==> config.mk <==
export PLATFORM = ihp-sg13g2
export DESIGN_NAME = poly_div_65by33
export DESIGN_NICKNAME = d
export VERILOG_FILES = /design/src/rtl/poly_div_65by33.sv
export SDC_FILE = /design/constraint.sdc
export NUM_CORES = 1
export LEC_CHECK = 0
export BUFFER_PORTS_ARGS = -buffer_cell sg13g2_buf_2
export CAP_MARGIN = 10
export CORE_MARGIN = 18
export CORE_UTILIZATION = 30
export CTS_CLUSTER_SIZE = 4
export DETAILED_ROUTE_END_ITERATION = 10
export GPL_ROUTABILITY_DRIVEN = 0
export GPL_TIMING_DRIVEN = 0
export PLACE_DENSITY = 0.49
export SETUP_SLACK_MARGIN = 0.5
export SLEW_MARGIN = 20
export SYNTH_ARGS = -nofsm -noshare
export SYNTH_HDL_FRONTEND = slang
export SYNTH_SLANG_ARGS = --single-unit
==> constraint.sdc <==
create_clock -name clk -period 1.9 [get_ports clk]
set_input_delay 0.285 -clock clk [delete_from_list [all_inputs] [get_ports clk]]
set_output_delay 0.285 -clock clk [all_outputs]
set_load 0.01 [all_outputs]
==> src/rtl/poly_div_65by33.sv <==
// GF(2) polynomial divider: 65-bit dividend by 33-bit divisor, one
// quotient bit per cycle, top-down from x^64 to x^deg(b).
//
// Ports:
//   clk, rst_n        clock, async active-low reset
//   start             request, sampled only when busy=0
//   dividend[64:0]    a(x), bit i = coeff of x^i
//   divisor[32:0]     b(x)
//   busy              high while iterating
//   done              one-cycle result pulse
//   div_by_zero       set with done when b(x)=0
//   quotient[64:0]    q(x), held until next accepted start
//   remainder[31:0]   r(x), held until next accepted start
module poly_div_65by33 (
    input  logic        clk,
    input  logic        rst_n,
    input  logic        start,
    input  logic [64:0] dividend,
    input  logic [32:0] divisor,
    output logic        busy,
    output logic        done,
    output logic        div_by_zero,
    output logic [64:0] quotient,
    output logic [31:0] remainder
);

    typedef enum logic [1:0] {
        S_IDLE,
        S_DIV,
        S_DONE
    } state_t;

    state_t      r_state;
    logic [64:0] r_work;
    logic [6:0]  r_k;
    logic [5:0]  r_d;
    logic [32:0] r_div;
    logic        r_busy;
    logic        r_done;
    logic        r_dbz;
    logic [64:0] r_quot;
    logic [31:0] r_rem;

    logic [5:0]  w_msb;
    logic [6:0]  w_shamt;
    logic [64:0] w_bsh;
    logic        w_hit;
    logic [64:0] w_work_nx;
    logic        w_last;
    logic        w_accept;

    // Priority encoder: highest set bit of the incoming divisor.
    always_comb begin
        w_msb = '0;
        for (int i = 0; i < 33; i++) begin
            if (divisor[i]) w_msb = i[5:0];
        end
    end

    // k never drops below d while in DIV, so the shift is 0..64.
    assign w_shamt   = r_k - {1'b0, r_d};
    assign w_bsh     = {32'b0, r_div} << w_shamt;
    assign w_hit     = r_work[r_k];
    assign w_work_nx = w_hit ? (r_work ^ w_bsh) : r_work;
    assign w_last    = (r_k == {1'b0, r_d});
    assign w_accept  = start && (r_state != S_DIV);

    always_ff @(posedge clk or negedge rst_n) begin
        if (!rst_n) begin
            r_state <= S_IDLE;
            r_work  <= '0;
            r_k     <= '0;
            r_d     <= '0;
            r_div   <= '0;
            r_busy  <= 1'b0;
            r_done  <= 1'b0;
            r_dbz   <= 1'b0;
            r_quot  <= '0;
            r_rem   <= '0;
        end else if (w_accept) begin
            r_work <= dividend;
            r_d    <= w_msb;
            r_div  <= divisor;
            r_k    <= 7'd64;
            r_quot <= '0;
            r_rem  <= '0;
            if (divisor == '0) begin
                r_state <= S_DONE;
                r_busy  <= 1'b0;
                r_done  <= 1'b1;
                r_dbz   <= 1'b1;
            end else begin
                r_state <= S_DIV;
                r_busy  <= 1'b1;
                r_done  <= 1'b0;
                r_dbz   <= 1'b0;
            end
        end else begin
            unique case (r_state)
                S_IDLE: begin
                    r_done <= 1'b0;
                end
                S_DIV: begin
                    r_work <= w_work_nx;
                    if (w_hit) r_quot[w_shamt] <= 1'b1;
                    if (w_last) begin
                        // All bits at and above x^d are now clear.
                        r_state <= S_DONE;
                        r_busy  <= 1'b0;
                        r_done  <= 1'b1;
                        r_rem   <= w_work_nx[31:0];
                    end else begin
                        r_k <= r_k - 7'd1;
                    end
                end
                S_DONE: begin
                    r_state <= S_IDLE;
                    r_done  <= 1'b0;
                end
                default: begin
                    r_state <= S_IDLE;
                end
            endcase
        end
    end

    assign busy        = r_busy;
    assign done        = r_done;
    assign div_by_zero = r_dbz;
    assign quotient    = r_quot;
    assign remainder   = r_rem;

endmodule

---- Word-level counts from Yosys, hierarchy flattened ----
Index checks and enable logic that the tools add are counted.
operators by class
  add/sub/neg operators ................... 2
  $lt $le $gt $ge ......................... 3
  eq/ne operators ......................... 7
  shifts and indexed selects .............. 1
  mux-type cells .......................... 60
  bitwise logic cells ..................... 2
  reductions and logical operators ........ 14
operator list
  cell                                                                                 number
  65-bit 2-to-1 mux                                                                    6
  6-bit 2-to-1 mux                                                                     30
  32-bit 2-to-1 mux                                                                    3
  65-bit OR                                                                            1
  33-bit by 7-bit left shift with 65-bit output                                        1
  65-bit XOR                                                                           1
  33-bit zero test                                                                     1
  7-bit 2-to-1 mux                                                                     3
  7-bit by 8-bit less-than comparator with 1-bit output, second input constant         2
  1-bit 2-to-1 mux                                                                     10
  2-bit AND reduction                                                                  5
  2-bit 2-to-1 mux                                                                     4
  1-bit binary-select mux with 7-bit select                                            1
  1-bit demux with 7-bit select                                                        1
  7-bit by 6-bit equality test with 1-bit output                                       1
  7-bit by 1-bit greater-or-equal comparator with 1-bit output, second input constant  1
  7-bit by 1-bit subtractor with 7-bit output, second input constant                   1
  7-bit by 6-bit subtractor with 7-bit output                                          1
  2-bit nonzero test                                                                   3
  2-bit by 1-bit != test with 1-bit output, second input constant                      2
  2-bit case mux with 2 select lines                                                   1
  3-bit != test, second input constant                                                 1
  3-bit nonzero test                                                                   1
  2-bit by 1-bit equality test with 1-bit output, second input constant                1
  6 further kinds                                                                      7
word-level totals
  bits in registers ....................... 213
  bits of input ports ..................... 101
  output and inout port bits .............. 100
  logic and storage cells ................. 100

---- Longest topological paths before layout ----
Gate-level depths: netlist of run 1.
  word-level depth ........................ 32
  gate-level depth with buffers ........... 16
  gate-level depth less buffers ........... 10

---- Least setup slack after synthesis of run 1 ----
No wires, ideal clock.
  path type ............................... reg-to-reg
  start point ............................. register r_k[0]
  end point ............................... register r_work[64]
  library setup time ...................... 0.123 ns
  arrival time ............................ 1.813 ns
  required time ........................... 1.777 ns
  slack ................................... -0.036 ns
  cell stages (with the launch flop) ...... 15
  path buffers ............................ 4
  clock period less this slack ............ 1.936 ns
  cells stage by stage .................... dfrbpq_1 -> buf_8 -> nand2b_2 -> a21oi_2 -> buf_8 -> xnor2_1 -> buf_2 -> buf_8 -> mux2_1 -> a221oi_1 -> mux4_1 -> nor3_1 -> nor4_2 -> xor2_1 -> o21ai_1
between the ends
  word-level cells in the longest chain between the ends .. 6
  elaborated cells between the ends (all ways) .. 10
  classes of those cells .................. 1 x add/sub; 1 x shift; 5 x mux; 1 x bitwise; 2 x reduce/logical
ends and longest elaborated chain
  what                                           line  source
  start: declaration                             35    logic [6:0] r_k;
  start signal: assignment                       113   r_k <= r_k - 7'd1;
  7-bit by 6-bit subtractor with 7-bit output    61    assign w_shamt = r_k - {1'b0, r_d};
  33-bit by 7-bit left shift with 65-bit output  62    assign w_bsh = {32'b0, r_div} << w_shamt;
  65-bit XOR                                     64    assign w_work_nx = w_hit ? (r_work ^ w_bsh) : r_work;
  65-bit 2-to-1 mux                              64
  65-bit 2-to-1 mux                              99    unique case (r_state)
  65-bit 2-to-1 mux                              80    end else if (w_accept) begin
  end signal: assignment                         81    r_work <= dividend;
  end signal: assignment                         104   r_work <= w_work_nx;
  end: declaration                               34    logic [64:0] r_work;
Parallel ways exist; a longest one is shown, timed or not. The select of a mux whose other input is x is not followed.
A chain may end at the register's enable or synchronous reset.

---- Worst setup path in the final report of run 1 ----
  start point ............................. register r_k[1]
  end point ............................... register r_rem[17] (netlist: remainder[17])
between the ends
  word-level cells in the longest chain between the ends .. 7
  elaborated cells between the ends (all ways) .. 12
  classes of those cells .................. 1 x add/sub; 1 x eq/ne; 1 x shift; 6 x mux; 1 x bitwise; 2 x reduce/logical
ends and longest elaborated chain
  what                                           line  source
  7-bit by 6-bit subtractor with 7-bit output    61
  33-bit by 7-bit left shift with 65-bit output  62
  65-bit XOR                                     64
  65-bit 2-to-1 mux                              64
  32-bit 2-to-1 mux                              106   if (w_last) begin
  32-bit 2-to-1 mux                              99
  32-bit 2-to-1 mux                              80
  end signal: assignment                         111   r_rem <= w_work_nx[31:0];
  end: declaration                               42    logic [31:0] r_rem;
Parallel ways exist; a longest one is shown, timed or not. The select of a mux whose other input is x is not followed.

==> results.md, run 1 <==
* Sink Count at 212
* Via-to-Cell Ratio at about 6.6
* Total global-route track usage at 10.56%
* Sequential share of the synthesized area at about 39%
* Largest family of logic cells by synthesized area: simple AND/OR/NAND/NOR gates
* Number of endpoints with negative hold slack in the final report at 0
* Cell variety after synth at 37
* XOR/XNOR Fraction of Synth Area at 3.079%
* Final WS setup at -0.4495 ns
* Data arrival time of the worst path at ~2.5 ns
* Routed len/inst at between 40 and 50 µm
* Maximum number of pins on one net before global-route repair at 9
* Total of flip-flops plus latches after synthesis at ~210
* Chip width at about 330 µm
* Top library cells by usage in the layout, fill and taps aside: sg13g2_buf_2 (317), sg13g2_buf_1 (279), sg13g2_dfrbpq_1 (212)
* Reg2reg setup slack at -0.45 ns
* Count of unresolved DRC violations after routing at 0
* Compound-gate portion of the synthesized area at a little over an eighth
* Count of mapped cells out of synthesis at about 1600
* Final worst hold slack at around 0.18 ns
* Post-synthesis share of cell area spent on and, or, nand and nor gates at between 10% and 20%
* Antenna violation net count after detailed routing at 0
* Metal2 Wirelength at approximately 44 mm
* Slew @ Worst Pin at 0.2910 ns
* Flip-flop cell with the highest count after synthesis: sg13g2_dfrbpq_1
* Starting Density at around 30%
* Via count of the first global-routing pass at 15360
* Minimum clock period after layout at between 2 and 2.5 ns
* Hold/Removal Path Class: primary input to flop
* Global route overflow at 0
* Die area at about 110000 µm²
* Number of nets produced by synthesis at between 1500 and 2000
* Metal3 layer wire length in the routed design at between 40 and 50 mm
* CTS tree: built
* Number of H-tree levels at 3
* Synthesis Warnings at 1
* Worst Path Required at 2.05 ns
* Clk Latency, worst-skew pair at between 0.2 and 0.3 ns
* Post-DP HPWL at approximately 72 mm
* Post-CTS clock slew at the launch and capture registers of the worst setup and hold paths at ~0.020 ns
* Clock tree skew after final layout at roughly 0.014 ns
* Number of nets in the layout at 2403
* Ratio of final minimum period to clock period at 123.7%
* Pre-Repair DR Iteration Count at 5
* Total via count after detailed routing at roughly 15000
* Result of the run: finished with violations
* Crit start category: flop
* Max cap viols at 0
* Most common cell after layout, fill and taps aside: sg13g2_buf_2
* Type of destination of the critical path: flop
* Synthesized area per cell at 16.03 µm²
* Area added between synthesis and finish at 47.37%
* Number of antenna violations at the first check in global routing at 0
* Die extent in y at about 330 µm
* Total wire length at ~93 mm
* IO Port Bufs at between 150 and 200
* First-pass GRT wire length at 129.7 mm
* CTS Buf Count at between 60 and 70
* Number of endpoints failing setup at the final stage at 170
* Setup repair after global routing missed its margin: true
* Critical setup path kind: flop to flop
* Max-slew violation count at 0
* Top fanout value on the critical path at 8
* Filler Cell Count at ~5200
* Max-fanout violation count at 0
* Iteration-0 DRC Markers at 1216
* Worst-case clock buffer depth at 3
* Tap cell count at 0
* Cell at the root of the clock tree: sg13g2_buf_16
* Core box area at around 87000 µm²
* Fraction of final layout cells sized beyond drive strength 1 at 33.22%
* Failing checks: setup timing
* Post-layout utilization of the core at 44.55%
* DR WL Metal4 at between 5 and 6 mm
* Std cell rows at 78
* Number of antenna diodes at 0
* Multiplexer area fraction after synthesis at 16.28%
* Netlist area before placement at ~26000 µm²
* Worst relative slew slack at 88.39%
* Maximum clock frequency at about 430 MHz
* Number of I/O pins at 201
[cells in the mapped netlist (all sizes together), types with 24 or more instances]
cell type,instances,share of area (%)
buf,215,7.9
dfrbpq,212,39
o21ai,162,5.6
nand2,141,3.9
mux2,136,9.4
nor2,133,3.7
nand3,74,2.5
a22oi,68,2.8
a21oi,61,2.1
inv,58,1.2
and2,52,1.8
mux4,48,6.9
nand2b,45,1.6
a221oi,42,2.3
nor3,40,1.4
xnor2,36,2.0
nor2b,24,0.87
[area by class of cell]
| type | count | area [µm²] | share of cell area, % |
|---|---|---|---|
| plain buffers | 215 | 3270 | 8.404 |
| multi-input cells | 1162 | 14290 | 36.74 |
| flip-flops and latches | 212 | 10390 | 26.70 |
| clock buffers | 65 | 2948 | 7.579 |
| repair buffers | 591 | 7688 | 19.76 |
| inverters | 58 | 319.3 | 0.8208 |
[kinds of logic after synthesis]
logic type                Yosys count
buffers and inverters             273
xor gates and xnor gates           56
DFF                               212
AOI/OAI and AO/OA                 342
and+or+nand+nor                   580
muxes                             184
[metrics by stage]
| stage | instance area (µm²) | TNS (ns) | cells | worst slack [ns] |
|---|---|---|---|---|
| CTS | 37080 | -42.88 | 2226 | -0.3837 |
| floorplan | 26770 | -0.02387 | 1647 | -0.02387 |
| global placement | 28570 | -337.26 | 1846 | -1.526 |
| detailed placement | 29580 | -230.09 | 1985 | -1.760 |
| global route | 38900 | -70.39 | 2303 | -0.5332 |
| finish | 38900 | -56.29 | 2303 | -0.4495 |
[flip-flops by register name (all words and copies together) (netlist names), 2 cells and up]
signal / flops
r_k: 7
quotient: 65
r_state: 2
r_div: 32
r_work: 65
remainder: 32
r_d: 6
[final timing paths]
| path | from | cells past startpoint | endpoint |
|---|---|---|---|
| max in group asynchronous | rst_n | 5 | r_work[5] |
| hold / removal | divisor[15] | 3 | r_div[15] |
| min in group asynchronous | rst_n | 2 | r_work[64] |
| setup / recovery | r_k[1] | 18 | remainder[17] |
| hold reg to reg | quotient[36] | 2 | quotient[36] |
| setup reg to reg | r_k[1] | 18 | remainder[17] |
[layer usage]
layer   global-route usage (%)  share of wire [%]  vias up
Metal5                 0.01225               0.14        -
Metal3                   17.74                 46      679
Metal2                   24.21                 47     7317
Metal4                  0.9944                6.2       26
Metal1                       -                  -     7291
[what timing repair did]
action | in CTS | in global routing
resized for setup | 458 | 150
hold buffers | 0 | 0
setup buffers | 176 | 77
setup endpoints to repair | 212 | 208
pin swaps | 154 | 126
[critical path: stages, from the launching register on]
cell and delay (ns):
sg13g2_dfrbpq_1 0.18, sg13g2_buf_8 0.09, sg13g2_nand2b_1 0.11, sg13g2_a21oi_2 0.10, sg13g2_buf_8 0.09, sg13g2_buf_16 0.06, sg13g2_xnor2_1 0.05, sg13g2_buf_2 0.10
sg13g2_buf_8 0.08, sg13g2_buf_16 0.08, sg13g2_buf_1 0.07, sg13g2_mux2_1 0.15, sg13g2_mux4_1 0.27, sg13g2_buf_1 0.13, sg13g2_nor2_2 0.04, sg13g2_nor3_2 0.15
sg13g2_nand2b_1 0.18, sg13g2_xor2_1 0.17, sg13g2_o21ai_1 0.12
Power of run 1 is not shown: default switching activity piles up to over one toggle a cycle in this logic, so the estimate is an artifact.
==> inputs of run 2 (changes only) <==
--- a/config.mk
+++ b/config.mk
@@ -5,6 +5,7 @@
 export SDC_FILE = /design/constraint.sdc
 export NUM_CORES = 1
 export LEC_CHECK = 0
+export ABC_AREA = 1
 export BUFFER_PORTS_ARGS = -buffer_cell sg13g2_buf_2
 export CAP_MARGIN = 10
 export CORE_MARGIN = 18
@@ -13,7 +14,7 @@
 export DETAILED_ROUTE_END_ITERATION = 10
 export GPL_ROUTABILITY_DRIVEN = 0
 export GPL_TIMING_DRIVEN = 0
-export PLACE_DENSITY = 0.49
+export PLACE_DENSITY = 0.5
 export SETUP_SLACK_MARGIN = 0.5
 export SLEW_MARGIN = 20
 export SYNTH_ARGS = -nofsm -noshare
==> run 2 against run 1 <==
Compared with the run above:
- the flow still finishes with violations (setup timing)
- flip-flop and latch count unchanged
- cell count up 3.9%
- clock-buffer cell count up 6
- via count down 2.4%
- wire length down 13%
- clock skew down 0.00098 ns
- critical path type unchanged
- critical endpoint is now remainder[18]
- die area down 9.8%
- register-to-register slack worse by 0.07 ns
- non-clock buffer count down 121
- largest cell class unchanged
- critical path depth up 6
==> results.md, run 2 <==
* Global route overflow at 0 (unchanged)
* Slew @ Worst Pin at 0.4858 ns (was 0.2910 ns)
* DR WL Metal4 at 5.559 mm (was 5.784 mm)
* Number of antenna diodes at 0 (unchanged)
* Result of the run: finished with violations (unchanged)
* Clk Latency, worst-skew pair at 0.28 ns (was 0.29 ns)
* Iteration-0 DRC Markers at 986 (was 1216)
* Data arrival time of the worst path at 2.57 ns (was 2.50 ns)
* Count of mapped cells out of synthesis at 1745 (was 1647)
* Max-fanout violation count at 0 (unchanged)
* Number of I/O pins at 201 (unchanged)
* Area added between synthesis and finish at 50.82% (was 47.37%)
* Via count of the first global-routing pass at 15110 (was 15360)
* Reg2reg setup slack at -0.52 ns (was -0.45 ns)
* Failing checks: setup timing (unchanged)
* Total wire length at 80.91 mm (was 92.66 mm)
* Ratio of final minimum period to clock period at 127.2% (was 123.7%)
* Synthesis Warnings at 1 (unchanged)
* Number of nets in the layout at 2486 (was 2403)
* Number of endpoints failing setup at the final stage at 169 (was 170)
* Fraction of final layout cells sized beyond drive strength 1 at 32.27% (was 33.22%)
* Total global-route track usage at 10.33% (was 10.56%)
* Sequential share of the synthesized area at 44.18% (was 39.34%)
* Count of unresolved DRC violations after routing at 0 (unchanged)
* Number of antenna violations at the first check in global routing at 0 (unchanged)
* Maximum clock frequency at 413.7 MHz (was 425.6 MHz)
* Cell variety after synth at 32 (was 37)
* First-pass GRT wire length at 115.5 mm (was 129.7 mm)
* Yosys top cell area share at 44.18% (was 39.34%)
* Flip-flop cell with the highest count after synthesis: sg13g2_dfrbpq_1 (unchanged)
* Setup repair after global routing missed its margin: true (unchanged)
* Critical setup path kind: flop to flop (unchanged)
* Final worst hold slack at 0.1854 ns (was 0.1795 ns)
* Clock tree skew after final layout at 0.01266 ns (was 0.01364 ns)
* Number of nets produced by synthesis at 1846 (was 1748)
* CTS Buf Count at 62 (unchanged)
* Number of endpoints with negative hold slack in the final report at 0 (unchanged)
* Library cell with the highest instance count after synthesis: sg13g2_o21ai_1 (was sg13g2_dfrbpq_1)
* Dpl ws at -1.607 ns (was -1.760 ns)
* Routed len/inst at 33.83 µm (was 40.23 µm)
* Netlist area before placement at 23510 µm² (was 26400 µm²)
* Hold/Removal Path Class: primary input to flop (unchanged)
* Top cell types by occurrence after synthesis: sg13g2_o21ai_1 (239), sg13g2_a21oi_1 (214), sg13g2_dfrbpq_1 (212), sg13g2_nand2_1 (212), sg13g2_inv_1 (203) (was sg13g2_dfrbpq_1 (212), sg13g2_o21ai_1 (162), sg13g2_nand2_1 (141))
* Crit start category: flop (unchanged)
* Worst-case clock buffer depth at 3 (unchanged)
* Area of all placed cells without fillers at 35460 µm² (was 38900 µm²)
* Biggest area consumer among synthesized cells: sg13g2_dfrbpq_1 (unchanged)
* Via-to-Cell Ratio at 6.246 (was 6.649)
* Critical register-to-register path endpoint: remainder[18] (was remainder[17])
* Setup TNS at -68.41 ns (was -56.29 ns)
* Post-CTS clock slew at the launch and capture registers of the worst setup and hold paths at 0.02 ns (about the same)
* Worst min-delay path endpoint: r_div[6] (was r_div[15])
* Tap cell count at 0 (unchanged)
* Top library cells by usage in the layout, fill and taps aside: sg13g2_buf_2 (293), sg13g2_buf_1 (242), sg13g2_o21ai_1 (239) (was sg13g2_buf_2 (317), sg13g2_buf_1 (279), sg13g2_dfrbpq_1 (212))
* Die area at 99810 µm² (was 110700 µm²)
* Final WS setup at -0.5174 ns (was -0.4495 ns)
* Max cap viols at 0 (unchanged)
* Type of destination of the critical path: flop (unchanged)
* Top fanout value on the critical path at 8 (unchanged)
* Max-slew violation count at 0 (unchanged)
* Die extent in y at 315.9 µm (was 332.6 µm)
* Reg2Reg Depth at 24 (was 18)
* Sink Count at 212 (unchanged)
* Std cell rows at 73 (was 78)
* Post-cts hold buffer count at 0 (unchanged)
* Most common cell after layout, fill and taps aside: sg13g2_buf_2 (unchanged)
* Cell at the root of the clock tree: sg13g2_buf_16 (unchanged)
* Metal3 layer wire length in the routed design at 37.70 mm (was 42.81 mm)
* Worst Path Required at 2.06 ns (was 2.05 ns)
* Total of flip-flops plus latches after synthesis at 212 (unchanged)
* Filler Cell Count at 4641 (was 5187)
* IO Port Bufs at 200 (was 199)
* Antenna violation net count after detailed routing at 0 (unchanged)
* Core box area at 77090 µm² (was 87320 µm²)
* Chip width at 315.9 µm (was 332.6 µm)
* Metal2 Wirelength at 37.48 mm (was 43.93 mm)
* Number of H-tree levels at 3 (unchanged)
* Maximum number of pins on one net before global-route repair at 11 (was 9)
* Worst relative slew slack at 80.63% (was 88.39%)
* Pre-Repair DR Iteration Count at 7 (was 5)
* Minimum clock period after layout at 2.417 ns (was 2.350 ns)
* Post-DP HPWL at 62.33 mm (was 71.60 mm)
* Biggest area contributors in the synthesized netlist: sg13g2_dfrbpq_1 (44%), sg13g2_o21ai_1 (9.2%), sg13g2_a21oi_1 (8.3%), sg13g2_nand2_1 (6.5%), sg13g2_nor2_1 (6.1%) (was sg13g2_dfrbpq_1 (39%), sg13g2_mux2_1 (9.3%), sg13g2_mux4_1 (6.9%), sg13g2_o21ai_1 (5.6%), sg13g2_nand2_1 (3.9%))
* Hold_sp: divisor[6] (was divisor[15])
* Starting Density at 30.50% (was 30.23%)
* CTS tree: built (unchanged)
* Area post-placement at 26760 µm² (was 29580 µm²)
* Reg-to-reg startpoint: r_k[1] (unchanged)
* Hold path depth at 3 (unchanged)
* Synthesized area per cell at 13.47 µm² (was 16.03 µm²)
* Total via count after detailed routing at 14940 (was 15310)
==> run 2: cell types whose count changed in the layout (fill, tap and decap cells not counted), sizes merged, moves of 77 or more <==
cell | previous run | this run
a21oi | 61 | 219
inv | 58 | 213
mux2 | 136 | 18
buf | 871 | 756
nand2 | 141 | 218
o21ai | 162 | 239
==> run 2: cell families (layout without fill, tap and decap cells) <==
group	Yosys count	after routing	share of synthesized area, %
AND/OR/NAND/NOR	616	616	21.39
AO/OA/AOI/OAI	568	568	23.07
buffers and inverters	322	969	9.417
flip-flops	212	212	44.18
multiplexers	18	18	1.389
XOR/XNOR	9	9	0.5558
==> run 2: worst max-delay path by stage <==
| stage | end | from | slack [ns] | depth (start not counted) |
|---|---|---|---|---|
| 2_1_floorplan | r_work[40] | r_k[1] | -0.004 | 19 |
| 3_3_place_gp | remainder[27] | rst_n | -1.49 | 1 |
| 3_5_place_dp | r_work[62] | r_k[2] | -1.61 | 20 |
| 4_1_cts | remainder[10] | r_k[2] | -0.45 | 21 |
| 5_1_grt | remainder[18] | r_k[1] | -0.67 | 23 |
| 6_report | remainder[18] | r_k[1] | -0.52 | 24 |
==> run 2: critical path, cell delays in order (launching register included) <==
cell,delay (ns)
sg13g2_dfrbpq_2,0.20
sg13g2_buf_16,0.08
sg13g2_buf_16,0.07
sg13g2_xor2_1,0.15
sg13g2_buf_1,0.11
sg13g2_nor2_2,0.03
sg13g2_a21oi_2,0.09
sg13g2_nor2b_2,0.05
sg13g2_a21oi_2,0.10
sg13g2_nor2_2,0.05
sg13g2_a21oi_2,0.08
sg13g2_a21oi_2,0.09
sg13g2_a21oi_2,0.07
sg13g2_xnor2_1,0.15
sg13g2_nand2_2,0.13
sg13g2_inv_4,0.05
sg13g2_and2_1,0.11
sg13g2_buf_8,0.09
sg13g2_buf_16,0.08
sg13g2_buf_16,0.07
sg13g2_buf_16,0.07
sg13g2_a21oi_2,0.05
sg13g2_nand3b_1,0.14
sg13g2_buf_2,0.12
sg13g2_a21oi_2,0.05
==> run 2: what timing repair did <==
item	4_1_cts	5_1_grt
endpoints found under the setup margin	212	210
endpoints found under the hold margin	0	0
setup buffers	198	38
gates resized for setup	424	139
pin swaps	161	117
==> run 2: per-stage QoR <==
stage	util, %	instances
2_1_floorplan	-	1745
3_3_place_gp	33.44	1945
3_5_place_dp	34.72	2081
4_1_cts	44.45	2350
5_1_grt	46.00	2392
6_report	46.00	2392
==> run 2: final cells by class <==
type	instances	area [µm²]	area share [%]
buffer	109	1887	5.322
clock buffer	71	2992	8.438
inverter	213	1326	3.741
multi-input combinational	1211	11820	33.34
sequential	212	10390	29.30
timing repair buffer	576	7042	19.86
==> run 2: routing by layer <==
layer	global-route usage, %	up-vias	part of all wire [%]
Metal5	0	-	0.21
Metal4	1.225	22	6.9
Metal3	17.53	618	47
Metal2	23.17	6964	46
Metal1	-	7336	-
Power of run 2 is left out for the same reason.
